### config.mk
export PLATFORM = ihp-sg13g2
export DESIGN_NAME = bs_encoder
export DESIGN_NICKNAME = d
export VERILOG_FILES = /design/src/rtl/usb_pkg.sv /design/src/rtl/piso_shifter.sv /design/src/rtl/bs_encoder.sv
export SDC_FILE = /design/constraint.sdc
export NUM_CORES = 1
export LEC_CHECK = 0
export BUFFER_PORTS_ARGS = -buffer_cell sg13g2_buf_2
export CAP_MARGIN = 20
export CORE_UTILIZATION = 60
export DETAILED_ROUTE_END_ITERATION = 7
export PLACE_DENSITY_LB_ADDON = 0.2
export SLEW_MARGIN = 20
export SYNTH_ARGS = -nofsm -noshare
export SYNTH_HDL_FRONTEND = slang
export SYNTH_SLANG_ARGS = --single-unit
### constraint.sdc
create_clock -name clk -period 3.6 [get_ports clk]
set_clock_uncertainty 0.1 [all_clocks]
set_input_delay 0 -clock clk [delete_from_list [all_inputs] [get_ports clk]]
set_output_delay 0 -clock clk [all_outputs]
set_load 0.005 [all_outputs]
### src/rtl/usb_pkg.sv
// Shared encoder types: packet kinds, the SYNC pattern and the encoder FSM states.
package usb_pkg;

    typedef enum logic [1:0] {
        PktNone   = 2'b00,
        PktHshake = 2'b10,
        PktData   = 2'b11
    } pkt_type_e;

    typedef enum logic [2:0] {
        StIdle,
        StSync,
        StPid,
        StData,
        StDone
    } enc_state_e;

    // Shifted out LSB first: seven zeros followed by a one.
    localparam logic [7:0] SyncPattern = 8'b1000_0000;

    function automatic logic is_legal_pkt(input logic [1:0] t);
        return (t == PktData) || (t == PktHshake);
    endfunction

endpackage

### src/rtl/piso_shifter.sv
// 8-bit parallel-in serial-out shifter, LSB first, with a bit counter and a hold input.
module piso_shifter (
    input  logic       clk,
    input  logic       rst,
    input  logic       i_clear,
    input  logic       i_load,
    input  logic       i_hold,
    input  logic [7:0] i_data,
    output logic       o_bit,
    output logic [2:0] o_count
);

    logic [7:0] r_shift;
    logic [2:0] r_count;

    always_ff @(posedge clk) begin
        if (rst || i_clear) begin
            r_shift <= '0;
            r_count <= '0;
        end else if (i_load) begin
            r_shift <= i_data;
            r_count <= '0;
        end else if (!i_hold) begin
            r_shift <= {1'b0, r_shift[7:1]};
            r_count <= r_count + 3'd1;
        end
    end

    assign o_bit   = r_shift[0];
    assign o_count = r_count;

endmodule

### src/rtl/bs_encoder.sv
// Bit-serial packet encoder: SYNC, PID and LSB-first payload towards the bit stuffer and CRC.
// Define BS_ENC_PID_CHECK_EN to reject requests whose pid[1:0] disagrees with pkt_type.
module bs_encoder
    import usb_pkg::*;
(
    input  logic       clk,
    input  logic       rst,
    input  logic       abort,
    input  logic       start_encode,
    input  logic [1:0] pkt_type,
    input  logic [3:0] pid,
    input  logic [7:0] byte_in,
    input  logic       byte_valid,
    input  logic       last_byte,
    output logic       byte_ready,
    input  logic       stuff_stall,
    output logic       s_out,
    output logic       s_valid,
    output logic       start_crc,
    output logic       end_crc,
    output logic       encoder_busy,
    output logic       encode_done,
    output logic       enc_error,
    output logic       pid_error
);

    enc_state_e r_state;
    enc_state_e w_state_next;
    logic [3:0] r_pid;
    pkt_type_e  r_type;
    logic       r_last;
    logic       r_first;

    logic       w_legal;
    logic       w_pid_err;
    logic       w_accept;
    logic       w_bit_state;
    logic       w_bit_done;
    logic       w_load_byte;
    logic       w_underrun;
    logic       w_sh_clear;
    logic       w_sh_load;
    logic       w_sh_hold;
    logic       w_sh_bit;
    logic [7:0] w_sh_data;
    logic [2:0] w_sh_count;

    assign w_legal = is_legal_pkt(pkt_type);

`ifdef BS_ENC_PID_CHECK_EN
    assign w_pid_err = (r_state == StIdle) && start_encode && w_legal &&
                       (pid[1:0] != pkt_type);
`else
    assign w_pid_err = 1'b0;
`endif

    assign w_accept    = (r_state == StIdle) && start_encode && w_legal && !w_pid_err;
    assign w_bit_state = (r_state == StSync) || (r_state == StPid) || (r_state == StData);
    assign w_bit_done  = w_bit_state && !stuff_stall && (w_sh_count == 3'd7);
    // A byte is fetched as the final bit of the PID or of a non-final byte goes out.
    assign w_load_byte = w_bit_done && (((r_state == StPid) && (r_type == PktData)) ||
                                        ((r_state == StData) && !r_last));
    assign w_underrun  = w_load_byte && !byte_valid;

    always_ff @(posedge clk) begin
        if (rst) begin
            r_state <= StIdle;
        end else begin
            r_state <= w_state_next;
        end
    end

    always_comb begin
        w_state_next = r_state;
        if (abort) begin
            w_state_next = StIdle;
        end else begin
            unique case (r_state)
                StIdle: if (w_accept) w_state_next = StSync;
                StSync: if (w_bit_done) w_state_next = StPid;
                StPid: begin
                    if (w_bit_done) begin
                        if (r_type != PktData) w_state_next = StDone;
                        else if (byte_valid)   w_state_next = StData;
                        else                   w_state_next = StIdle;
                    end
                end
                StData: begin
                    if (w_bit_done) begin
                        if (r_last)          w_state_next = StDone;
                        else if (byte_valid) w_state_next = StData;
                        else                 w_state_next = StIdle;
                    end
                end
                StDone:  w_state_next = StIdle;
                default: w_state_next = StIdle;
            endcase
        end
    end

    always_ff @(posedge clk) begin
        if (rst) begin
            r_pid   <= '0;
            r_type  <= PktNone;
            r_last  <= 1'b0;
            r_first <= 1'b0;
        end else begin
            if (w_accept) begin
                r_pid   <= pid;
                r_type  <= pkt_type_e'(pkt_type);
                r_last  <= 1'b0;
                r_first <= 1'b1;
            end else if (r_state == StData) begin
                r_first <= 1'b0;
            end
            if (w_load_byte && byte_valid) begin
                r_last <= last_byte;
            end
        end
    end

    assign w_sh_clear = abort || (w_state_next == StIdle);
    assign w_sh_load  = !abort && (w_accept || ((r_state == StSync) && w_bit_done) ||
                                   (w_load_byte && byte_valid));
    assign w_sh_hold  = !w_bit_state || stuff_stall;
    assign w_sh_data  = (r_state == StIdle) ? SyncPattern :
                        (r_state == StSync) ? {~r_pid, r_pid} : byte_in;

    piso_shifter u_piso (
        .clk     (clk),
        .rst     (rst),
        .i_clear (w_sh_clear),
        .i_load  (w_sh_load),
        .i_hold  (w_sh_hold),
        .i_data  (w_sh_data),
        .o_bit   (w_sh_bit),
        .o_count (w_sh_count)
    );

    always_comb begin
        s_valid      = 1'b0;
        s_out        = 1'b0;
        encoder_busy = 1'b0;
        byte_ready   = 1'b0;
        enc_error    = 1'b0;
        start_crc    = 1'b0;
        end_crc      = 1'b0;
        encode_done  = 1'b0;
        pid_error    = 1'b0;
        if (!rst) begin
            s_valid      = w_bit_state;
            s_out        = w_bit_state && w_sh_bit;
            encoder_busy = (r_state != StIdle);
            if (!abort) begin
                byte_ready  = w_load_byte && byte_valid;
                enc_error   = w_underrun;
                start_crc   = (r_state == StData) && r_first;
                end_crc     = (r_state == StDone) && (r_type == PktData);
                encode_done = (r_state == StDone);
                pid_error   = w_pid_err;
            end
        end
    end

endmodule

==> results of run 1 <==
==> how the worst max path moves through the flow <==
stage,startpoint,end,cells past startpoint
2_1_floorplan,r_state[0],u_piso.o_count[0],7
3_3_place_gp,r_state[0],u_piso.r_shift[4],7
3_5_place_dp,r_state[0],u_piso.r_shift[2],6
4_1_cts,r_state[0],u_piso.r_shift[6],8
5_1_grt,r_state[0],u_piso.r_shift[6],8
6_report,r_state[0],u_piso.r_shift[6],8
==> registers in the layout (all words and copies together) (netlist names) <==
| name | count |
|---|---|
| r_first | 1 |
| r_last | 1 |
| r_pid | 4 |
| r_state | 3 |
| r_type | 2 |
| u_piso.o_count | 3 |
| u_piso.r_shift | 8 |
==> synthesized netlist by cell type <==
cell,instances
a21o_1,3
a21oi_1,12
a21oi_2,1
a221oi_1,8
and2_1,3
and3_1,4
and4_1,1
and4_2,1
buf_1,8
buf_2,2
buf_4,1
buf_8,1
dfrbpq_1,22
inv_1,8
mux2_1,10
nand2_1,15
nand2b_1,2
nand3_1,4
nand3b_1,6
nand4_1,5
nor2_1,12
nor2b_1,3
nor3_1,9
nor4_1,7
nor4_2,1
o21ai_1,6
or2_1,3
tiehi,1
tielo,1
xor2_1,3
==> area by class of cell <==
type,count,area share [%]
clock buffer,5,1.41
tie,23,5.19
clock inverter,2,0.339
multi-input combinational,119,39.9
inverter,8,1.36
sequential,22,33.5
timing repair buffer,54,18.3
==> layer usage <==
metal | up-vias | track usage [%] | routed length [um]
Metal5 | - | 0 | 28
Metal4 | 3 | 0.448 | 352
Metal3 | 69 | 11.1 | 2070
Metal2 | 673 | 24.2 | 3210
Metal1 | 715 | - | -
==> metrics by stage <==
step / utilization (%) / power, mW
after floorplan: - / 0.365
after global placement: 74.4 / 0.376
after detailed placement: 74.4 / 0.378
after CTS: 82.6 / 0.465
after global routing: 82.6 / 0.479
final: 82.6 / 0.466
==> layout by cell type, fill, tap and decap left out, types with 6 or more instances in the layout <==
| cell type | n |
|---|---|
| tiehi | 22 |
| buf_1 | 10 |
| a21oi_1 | 12 |
| inv_1 | 10 |
| dlygate4sd3_1 | 16 |
| mux2_1 | 10 |
| nand2_1 | 15 |
| a221oi_1 | 8 |
| buf_2 | 33 |
| nand3b_1 | 6 |
| o21ai_1 | 6 |
| nor4_1 | 7 |
| dfrbpq_1 | 22 |
| nor2_1 | 12 |
| nor3_1 | 9 |
==> timing repair <==
item / 4_1_cts / 5_1_grt
hold buffers: 16 / 0
hold endpoints to repair: 14 / 0
setup buffers: 0 / 0
==> cell families after synthesis <==
kind of cell | synth area share [%]
simple gates | 28.6
compound gates | 13.1
flops | 42.6
buf+inv | 6.24
mux | 7.17
xor+xnor | 1.72
other cells | 0.573
==> power by group <==
part	total (mW)	internal [mW]	switching [mW]
registers	0.336	0.334	0.00244
clock network	0.0832	0.0295	0.0537
logic	0.0467	0.0227	0.0239
==> worst max-delay path, cell delays in order (launching register included) <==
cell and delay (ps):
dfrbpq_1 240, buf_1 140, or2_1 170, nand4_1 250, a21oi_2 240, nand3b_1 110
dlygate4sd3_1 400, a221oi_1 130, dlygate4sd3_1 390
==> results.ini, run 1 <==
[finish]
area_delta_synth_final_pct=27.0
multi_input_area_mm2=0.00128
fillers=158
layout-drive-gt1-share_pct=15.5
final-instance-count-excl-fill=233
fin_nets=254
register_area_mm2=0.00108
diodes=0
design_area_mm2=0.00321

[routing]
routed-via-count=1460
firstDrtPassIters=4
routed_wl_um=5660
drt_iter0_markers=167
ant_nets=0
vias_per_cell=6.27
wire_per_inst_um=24.3
drc=0

[synthesis]
yosys.cell_types.count=30
avgSynthCellArea_um2=15.5
syn_inst=163
yosys-top-cells-area=dfrbpq_1 43%, mux2_1 7.2%, a221oi_1 4.6%, nand2_1 4.3%, a21oi_1 4.3%
netlist_area_mm2=0.00253
ys_ff_latch=22
synth.yosys.seq_area_share_pct=42.6
ys_warn_count=1
synth_top_area_share_pct=42.6
synth_top_area_cell=dfrbpq_1

[power_and_ir_drop]
vdd_drop_max_mv=1.97
leakagePower_nw=61.8
pwr_density_cell_mw_per_mm2=145

[critical_path]
critPathMaxFanout=8
cp_data_arrival_time_ps=2270
regToRegSetupSlack_ps=1320
regToRegEndpoint=u_piso.r_shift[6]
cp.required_ps=3600
end_kind=flip-flop
timing.rr.start=r_state[0]
start_kind=flip-flop
rr_worst_depth=8
critPathKind=reg -> reg

[floorplan]
nWellTaps=0
die_h_um=100
dieArea_mm2=0.00999
start_util_pct=65.1
fp-row-count=16
ios=30
die_w_um=100
placeableCoreArea_mm2=0.00389

[timing]
finalMaxSlewViolations=0
fin_hold_ws_ps=40.3
worst_slack_ps=1320
tightest_slew_ps=292
slew_headroom_pct=88.3
finalCritPeriodShare_pct=63.2
tns_ps=0
min_period_ps=2280
hold_violations=0
final-setup-viol-count=0
rsz0062_at_grt=no
drv_fanout=0
fmax_mhz=439

[cts]
cts_buffer_depth=2
h-tree-depth=2
numCtsBuffers=5
tritoncts=built
cts.sinks=22
path_clk_slew_ps=70
cts_resized=0
worstSkewPairLatency_ps=210
cts_root_buf=buf_2

[worst_hold_path]
min_from=byte_in[0]
hold_class=in -> reg
holdPathStages=4
min_to=u_piso.r_shift[0]

[status]
status=finished clean

[placed_design]
dp_hpwl_um=4270
gp_congestion=0.490
place_ws_ps=2010
io_buffers=28
postPlaceCellArea_mm2=0.00290
placedCellCount=210

[grt]
grt_max_degree=9
antenna_found_initial=0
grt_pass1_wl_um=9170
track_usage_pct=8.53
grt_pass1_vias=1453
grt-ovfl-total=0

[job]
max_cap_viol_count=0

No activity file was read; power rests on OpenSTA's default activity.
==> run 2: changes to the inputs <==
Settings changed: CORE_UTILIZATION 60 to 56.
Clock period 3.6 ns to 2.1 ns, I/O delays scaled along.
==> results.ini, run 2 (synthesis results as in run 1) <==
[floorplan]
nWellTaps=0  ; unchanged
start_util_pct=59.0  ; was 65.1%
ios=30  ; unchanged
placeableCoreArea_mm2=0.00429  ; was 0.00389 mm^2
die_h_um=102  ; was 100 um
dieArea_mm2=0.0105  ; was 0.00999 mm^2
die_w_um=102  ; was 100 um
fp-row-count=17  ; was 16

[cts]
cts_root_buf=buf_2  ; unchanged
path_clk_slew_ps=70  ; about the same
cts_buffer_depth=2  ; unchanged
h-tree-depth=2  ; unchanged
worstSkewPairLatency_ps=210  ; about the same
cts.sinks=22  ; unchanged
tritoncts=built  ; unchanged
numCtsBuffers=5  ; unchanged

[critical_path]
end_kind=flip-flop  ; unchanged
max_stage_delay_ps=400  ; about the same
timing.critical_path.buf_inv=2  ; was 3
critPathKind=reg -> reg  ; unchanged
cp.required_ps=2090  ; was 3600 ps
start_kind=flip-flop  ; unchanged
cp_top_family=simple AND/OR/NAND/NOR gates  ; was buffers and inverters
rr_worst_depth=7  ; was 8
critPathMaxFanout=8  ; unchanged
slowest_stage=dlygate4sd3_1  ; unchanged
path_cells=buf_1 -> or2_1 -> nand4_1 -> a21oi_2 -> nand3b_1 -> a221oi_1 -> dlygate4sd3_1  ; was buf_1 -> or2_1 -> nand4_1 -> a21oi_2 -> nand3b_1 -> dlygate4sd3_1 -> a221oi_1 -> dlygate4sd3_1
cp.depth=7  ; was 8
cp_data_arrival_time_ps=1910  ; was 2270 ps

[routing]
drt_iter0_markers=118  ; was 167
wl_metal3_um=2030  ; was 2070 um
wl_metal2_um=2890  ; was 3210 um
wl_metal4_um=516  ; was 352 um
firstDrtPassIters=4  ; unchanged
vias_per_cell=6.08  ; was 6.27
routed_wl_um=5440  ; was 5660 um
wire_per_inst_um=23.2  ; was 24.3 um
drc=0  ; unchanged
ant_nets=0  ; unchanged
routed-via-count=1423  ; was 1460

[grt]
track_usage_pct=7.87  ; was 8.53%
grt_pass1_vias=1411  ; was 1453
antenna_found_initial=0  ; unchanged
grt_pass1_wl_um=8960  ; was 9170 um
grt_max_degree=9  ; unchanged
grt-ovfl-total=0  ; unchanged

[placed_design]
io_buffers=28  ; unchanged
gp_congestion=0.492  ; was 0.490
dp_hpwl_um=4050  ; was 4270 um

[timing]
drv_fanout=0  ; unchanged
slew_headroom_pct=87.9  ; was 88.3%
tns_ps=0  ; unchanged
fmax_mhz=521  ; was 439 MHz
final-setup-viol-count=0  ; unchanged
finalMaxSlewViolations=0  ; unchanged
tightest_slew_ps=304  ; was 292 ps
finalCritPeriodShare_pct=91.3  ; was 63.2%
fin_hold_ws_ps=25.4  ; was 40.3 ps
min_period_ps=1920  ; was 2280 ps
hold_violations=0  ; unchanged
rsz0062_at_grt=no  ; unchanged

[finish]
multi_input_area_mm2=0.00128  ; unchanged
final_common_cell=buf_2  ; unchanged
diodes=0  ; unchanged
largest_reg_flops=8  ; unchanged
area_delta_synth_final_pct=28.0  ; was 27.0%
largestRegisters=u_piso.r_shift (8), r_pid (4)  ; unchanged
mostFrequentLayoutCells=33 x buf_2, 22 x dfrbpq_1, 22 x tiehi  ; unchanged
regMostFlops=u_piso.r_shift  ; unchanged
layout-drive-gt1-share_pct=15.4  ; was 15.5%
fin_nets=255  ; was 254
register_area_mm2=0.00108  ; unchanged
fillers=194  ; was 158

[worst_hold_path]
hold_class=in -> reg  ; unchanged
holdPathStages=4  ; unchanged

[power_and_ir_drop]
p_sw_share_pct=16.9  ; was 17.2%
fin_total_pwr_uw=799  ; was 466 uW
p_sw_uw=135  ; was 80.1 uW
leakagePower_nw=84.2  ; was 61.8 nW
vdd_drop_max_mv=2.47  ; was 1.97 mV
seq_power_share_pct=72.1  ; about the same
combPwrFrac_pct=10.2  ; was 10.0%
clkPwrFrac_pct=17.7  ; was 17.9%
internal-power_uw=664  ; was 386 uW
pwr_density_cell_mw_per_mm2=247  ; was 145 mW/mm^2

[status]
status=finished clean  ; unchanged

[job]
max_cap_viol_count=0  ; unchanged

==> run 2: per-layer routing <==
layer | share of wire [%] | global-route usage [%]
Metal2 | 53 | 20.7
Metal3 | 37 | 10.9
Metal4 | 9.5 | 1.55
Metal5 | 0 | 0
==> run 2: worst register-to-register path: cells and delay by family, from the launching register on <==
kind / cells / stage delay, ps
and+or+nand+nor: 3 / 550
buffers and inverters: 2 / 530
AOI/OAI and AO/OA: 2 / 390
DFF: 1 / 230
==> run 2: timing repair <==
item                                    CTS  global route
hold buffers                             18             0
hold endpoints to repair                 15             0
endpoints found under the setup margin    0             0
resized for setup                         0             0
setup buffers                             0             0
==> run 2: final cells by class <==
type	instances	area share, %
clock buffers	5	1.40
clock inverters	2	0.336
inverters	8	1.34
multi-input cells	119	39.6
flip-flops and latches	22	33.3
tie cells	23	5.15
repair buffers	55	18.9
==> run 2: through the flow <==
step | cell area (um^2) | cells | util [%] | setup WS [ps]
2_1_floorplan | 2680 | 184 | - | 748
3_3_place_gp | 2890 | 209 | 67.4 | 613
3_5_place_dp | 2890 | 209 | 67.4 | 543
4_1_cts | 3240 | 234 | 75.5 | 223
5_1_grt | 3240 | 234 | 75.5 | 51.6
6_report | 3240 | 234 | 75.5 | 182
==> run 2: power by group through the flow <==
| stage | clock (mW) | combinational (mW) | sequential (mW) |
|---|---|---|---|
| 4_1_cts | 0.145 | 0.0781 | 0.575 |
| 5_1_grt | 0.162 | 0.0893 | 0.575 |
| 3_3_place_gp | 0 | 0.0581 | 0.586 |
| 3_5_place_dp | 0 | 0.0599 | 0.587 |
| 6_report | 0.142 | 0.0815 | 0.576 |
| 2_1_floorplan | 0 | 0.0396 | 0.585 |
==> run 2: worst paths after layout <==
check / start / endpoint / slack [ps]
min: byte_valid / r_state[1] / 30
max: r_state[0] / u_piso.r_shift[6] / 180
max reg2reg: r_state[0] / u_piso.r_shift[6] / 180
min reg2reg: r_pid[3] / r_pid[3] / 210
==> run 3: changes to the inputs <==
Settings changed: GPL_TIMING_DRIVEN set to 0.
==> results.ini, run 3 (synthesis results as in run 1) <==
[status]
status=finished clean  ; unchanged

[floorplan]
start_util_pct=59.0  ; unchanged
dieArea_mm2=0.0105  ; unchanged
placeableCoreArea_mm2=0.00429  ; unchanged
ios=30  ; unchanged
die_h_um=102  ; unchanged
die_w_um=102  ; unchanged
fp-row-count=17  ; unchanged
nWellTaps=0  ; unchanged

[power_and_ir_drop]
leakagePower_nw=80.5  ; was 84.2 nW
clkPwrFrac_pct=17.7  ; about the same
combPwrFrac_pct=10.8  ; was 10.2%
p_sw_uw=138  ; was 135 uW
vdd_drop_max_mv=1.75  ; was 2.47 mV
seq_power_share_pct=71.5  ; was 72.1%
internal-power_uw=666  ; was 664 uW
pwr_density_cell_mw_per_mm2=243  ; was 247 mW/mm^2
p_sw_share_pct=17.1  ; was 16.9%

[finish]
fin_nets=264  ; was 255
fillers=192  ; was 194
layout-drive-gt1-share_pct=16.5  ; was 15.4%
regMostFlops=u_piso.r_shift  ; unchanged
mostFrequentLayoutCells=35 x buf_2, 22 x dfrbpq_1, 22 x tiehi  ; was 33 x buf_2, 22 x dfrbpq_1, 22 x tiehi
diodes=0  ; unchanged
final_common_cell=buf_2  ; unchanged
largest_reg_flops=8  ; unchanged
largestRegisters=u_piso.r_shift (8), r_pid (4)  ; unchanged
fin_util_pct=77.3  ; was 75.5%
area_delta_synth_final_pct=30.9  ; was 28.0%

[timing]
finalMaxSlewViolations=0  ; unchanged
drv_fanout=0  ; unchanged
fin_hold_ws_ps=34.5  ; was 25.4 ps
fmax_mhz=512  ; was 521 MHz
tns_ps=0  ; unchanged
final-setup-viol-count=0  ; unchanged
worst_slack_ps=146  ; was 182 ps
tightest_slew_ps=342  ; was 304 ps
min_period_ps=1950  ; was 1920 ps
hold_violations=0  ; unchanged
rsz0062_at_grt=no  ; unchanged
slew_headroom_pct=86.4  ; was 87.9%
finalCritPeriodShare_pct=93.1  ; was 91.3%

[cts]
cts_buffer_depth=2  ; unchanged
h-tree-depth=2  ; unchanged
cts_root_buf=buf_2  ; unchanged
cts.sinks=22  ; unchanged
numCtsBuffers=5  ; unchanged
worstSkewPairLatency_ps=200  ; was 210 ps
tritoncts=built  ; unchanged
path_clk_slew_ps=70  ; about the same

[grt]
track_usage_pct=8.10  ; was 7.87%
grt_pass1_wl_um=9400  ; was 8960 um
grt-ovfl-total=0  ; unchanged
antenna_found_initial=0  ; unchanged
grt_max_degree=9  ; unchanged
grt_pass1_vias=1483  ; was 1411

[routing]
routed_wl_um=5800  ; was 5440 um
ant_nets=0  ; unchanged
wire_per_inst_um=23.9  ; was 23.2 um
wl_metal2_um=3050  ; was 2890 um
wl_metal3_um=2310  ; was 2030 um
firstDrtPassIters=4  ; unchanged
drt_iter0_markers=187  ; was 118
wl_metal4_um=437  ; was 516 um
vias_per_cell=6.21  ; was 6.08
drc=0  ; unchanged
routed-via-count=1508  ; was 1423

[critical_path]
cp_data_arrival_time_ps=1920  ; was 1910 ps
critPathKind=reg -> reg  ; unchanged
cp.required_ps=2070  ; was 2090 ps
end_kind=flip-flop  ; unchanged
critPathMaxFanout=8  ; unchanged
start_kind=flip-flop  ; unchanged

[placed_design]
gp_congestion=0.492  ; unchanged
io_buffers=28  ; unchanged
dp_hpwl_um=4260  ; was 4050 um
place_ws_ps=337  ; was 543 ps

[worst_hold_path]
hold_class=in -> reg  ; unchanged

[job]
max_cap_viol_count=0  ; unchanged

[run 3: cell types whose count changed in the layout (fill, tap and decap cells not counted), sizes merged]
cell / change
dlygate4sd3: -2
buf: +11
[run 3: path summary, 6_finish.rpt]
path	from	end	slack, ps	cells after the start
worst max-delay path	r_state[0]	u_piso.r_shift[6]	150	9
worst min-delay path	byte_in[0]	u_piso.r_shift[0]	30	4
worst max register to register	r_state[0]	u_piso.r_shift[6]	150	9
worst min register to register	r_pid[3]	r_pid[3]	220	2
[run 3: layout make-up]
type	count	area, um^2	area share, %
Multi-Input combinational cell	119	1280	38.7
Tie cell	23	167	5.04
Inverter	8	43.5	1.31
Sequential cell	22	1080	32.5
Timing Repair Buffer	52	573	17.3
Clock buffer	5	45.4	1.37
Clock inverter	2	10.9	0.329
Buffer	12	114	3.45
[run 3: what timing repair did]
action	CTS	global route
endpoints found under the setup margin	0	1
endpoints found under the hold margin	15	0
resized for setup	0	0
setup buffers	0	1
hold buffers	16	0
[run 3: critical path, cell delays in order (launching register included)]
cell and delay [ps]:
dfrbpq_1 210, buf_8 80, buf_1 150, or2_1 120
buf_4 100, nand4_1 260, a21oi_2 150, nand3b_1 120
dlygate4sd3_1 400, a221oi_1 130
[run 3: metrics by stage]
stage / cell area (um^2) / cells / power (mW)
after detailed placement: 2990 / 219 / 0.652
after floorplan: 2680 / 184 / 0.625
after CTS: 3310 / 242 / 0.803
after global routing: 3310 / 243 / 0.832
after global placement: 2940 / 212 / 0.647
final: 3310 / 243 / 0.804
[run 3: power by group through the flow]
| stage | combinational (mW) | clock, mW | sequential [mW] |
|---|---|---|---|
| 2_1_floorplan | 0.0396 | 0 | 0.585 |
| 3_3_place_gp | 0.0610 | 0 | 0.586 |
| 3_5_place_dp | 0.0659 | 0 | 0.586 |
| 4_1_cts | 0.0827 | 0.145 | 0.575 |
| 5_1_grt | 0.0948 | 0.163 | 0.574 |
| 6_report | 0.0865 | 0.142 | 0.575 |
[run 3: per-layer routing]
layer	share of wire [%]	global-route usage (%)
Metal2	53	21.9
Metal5	0	0
Metal4	7.5	0.422
Metal3	40	11.6
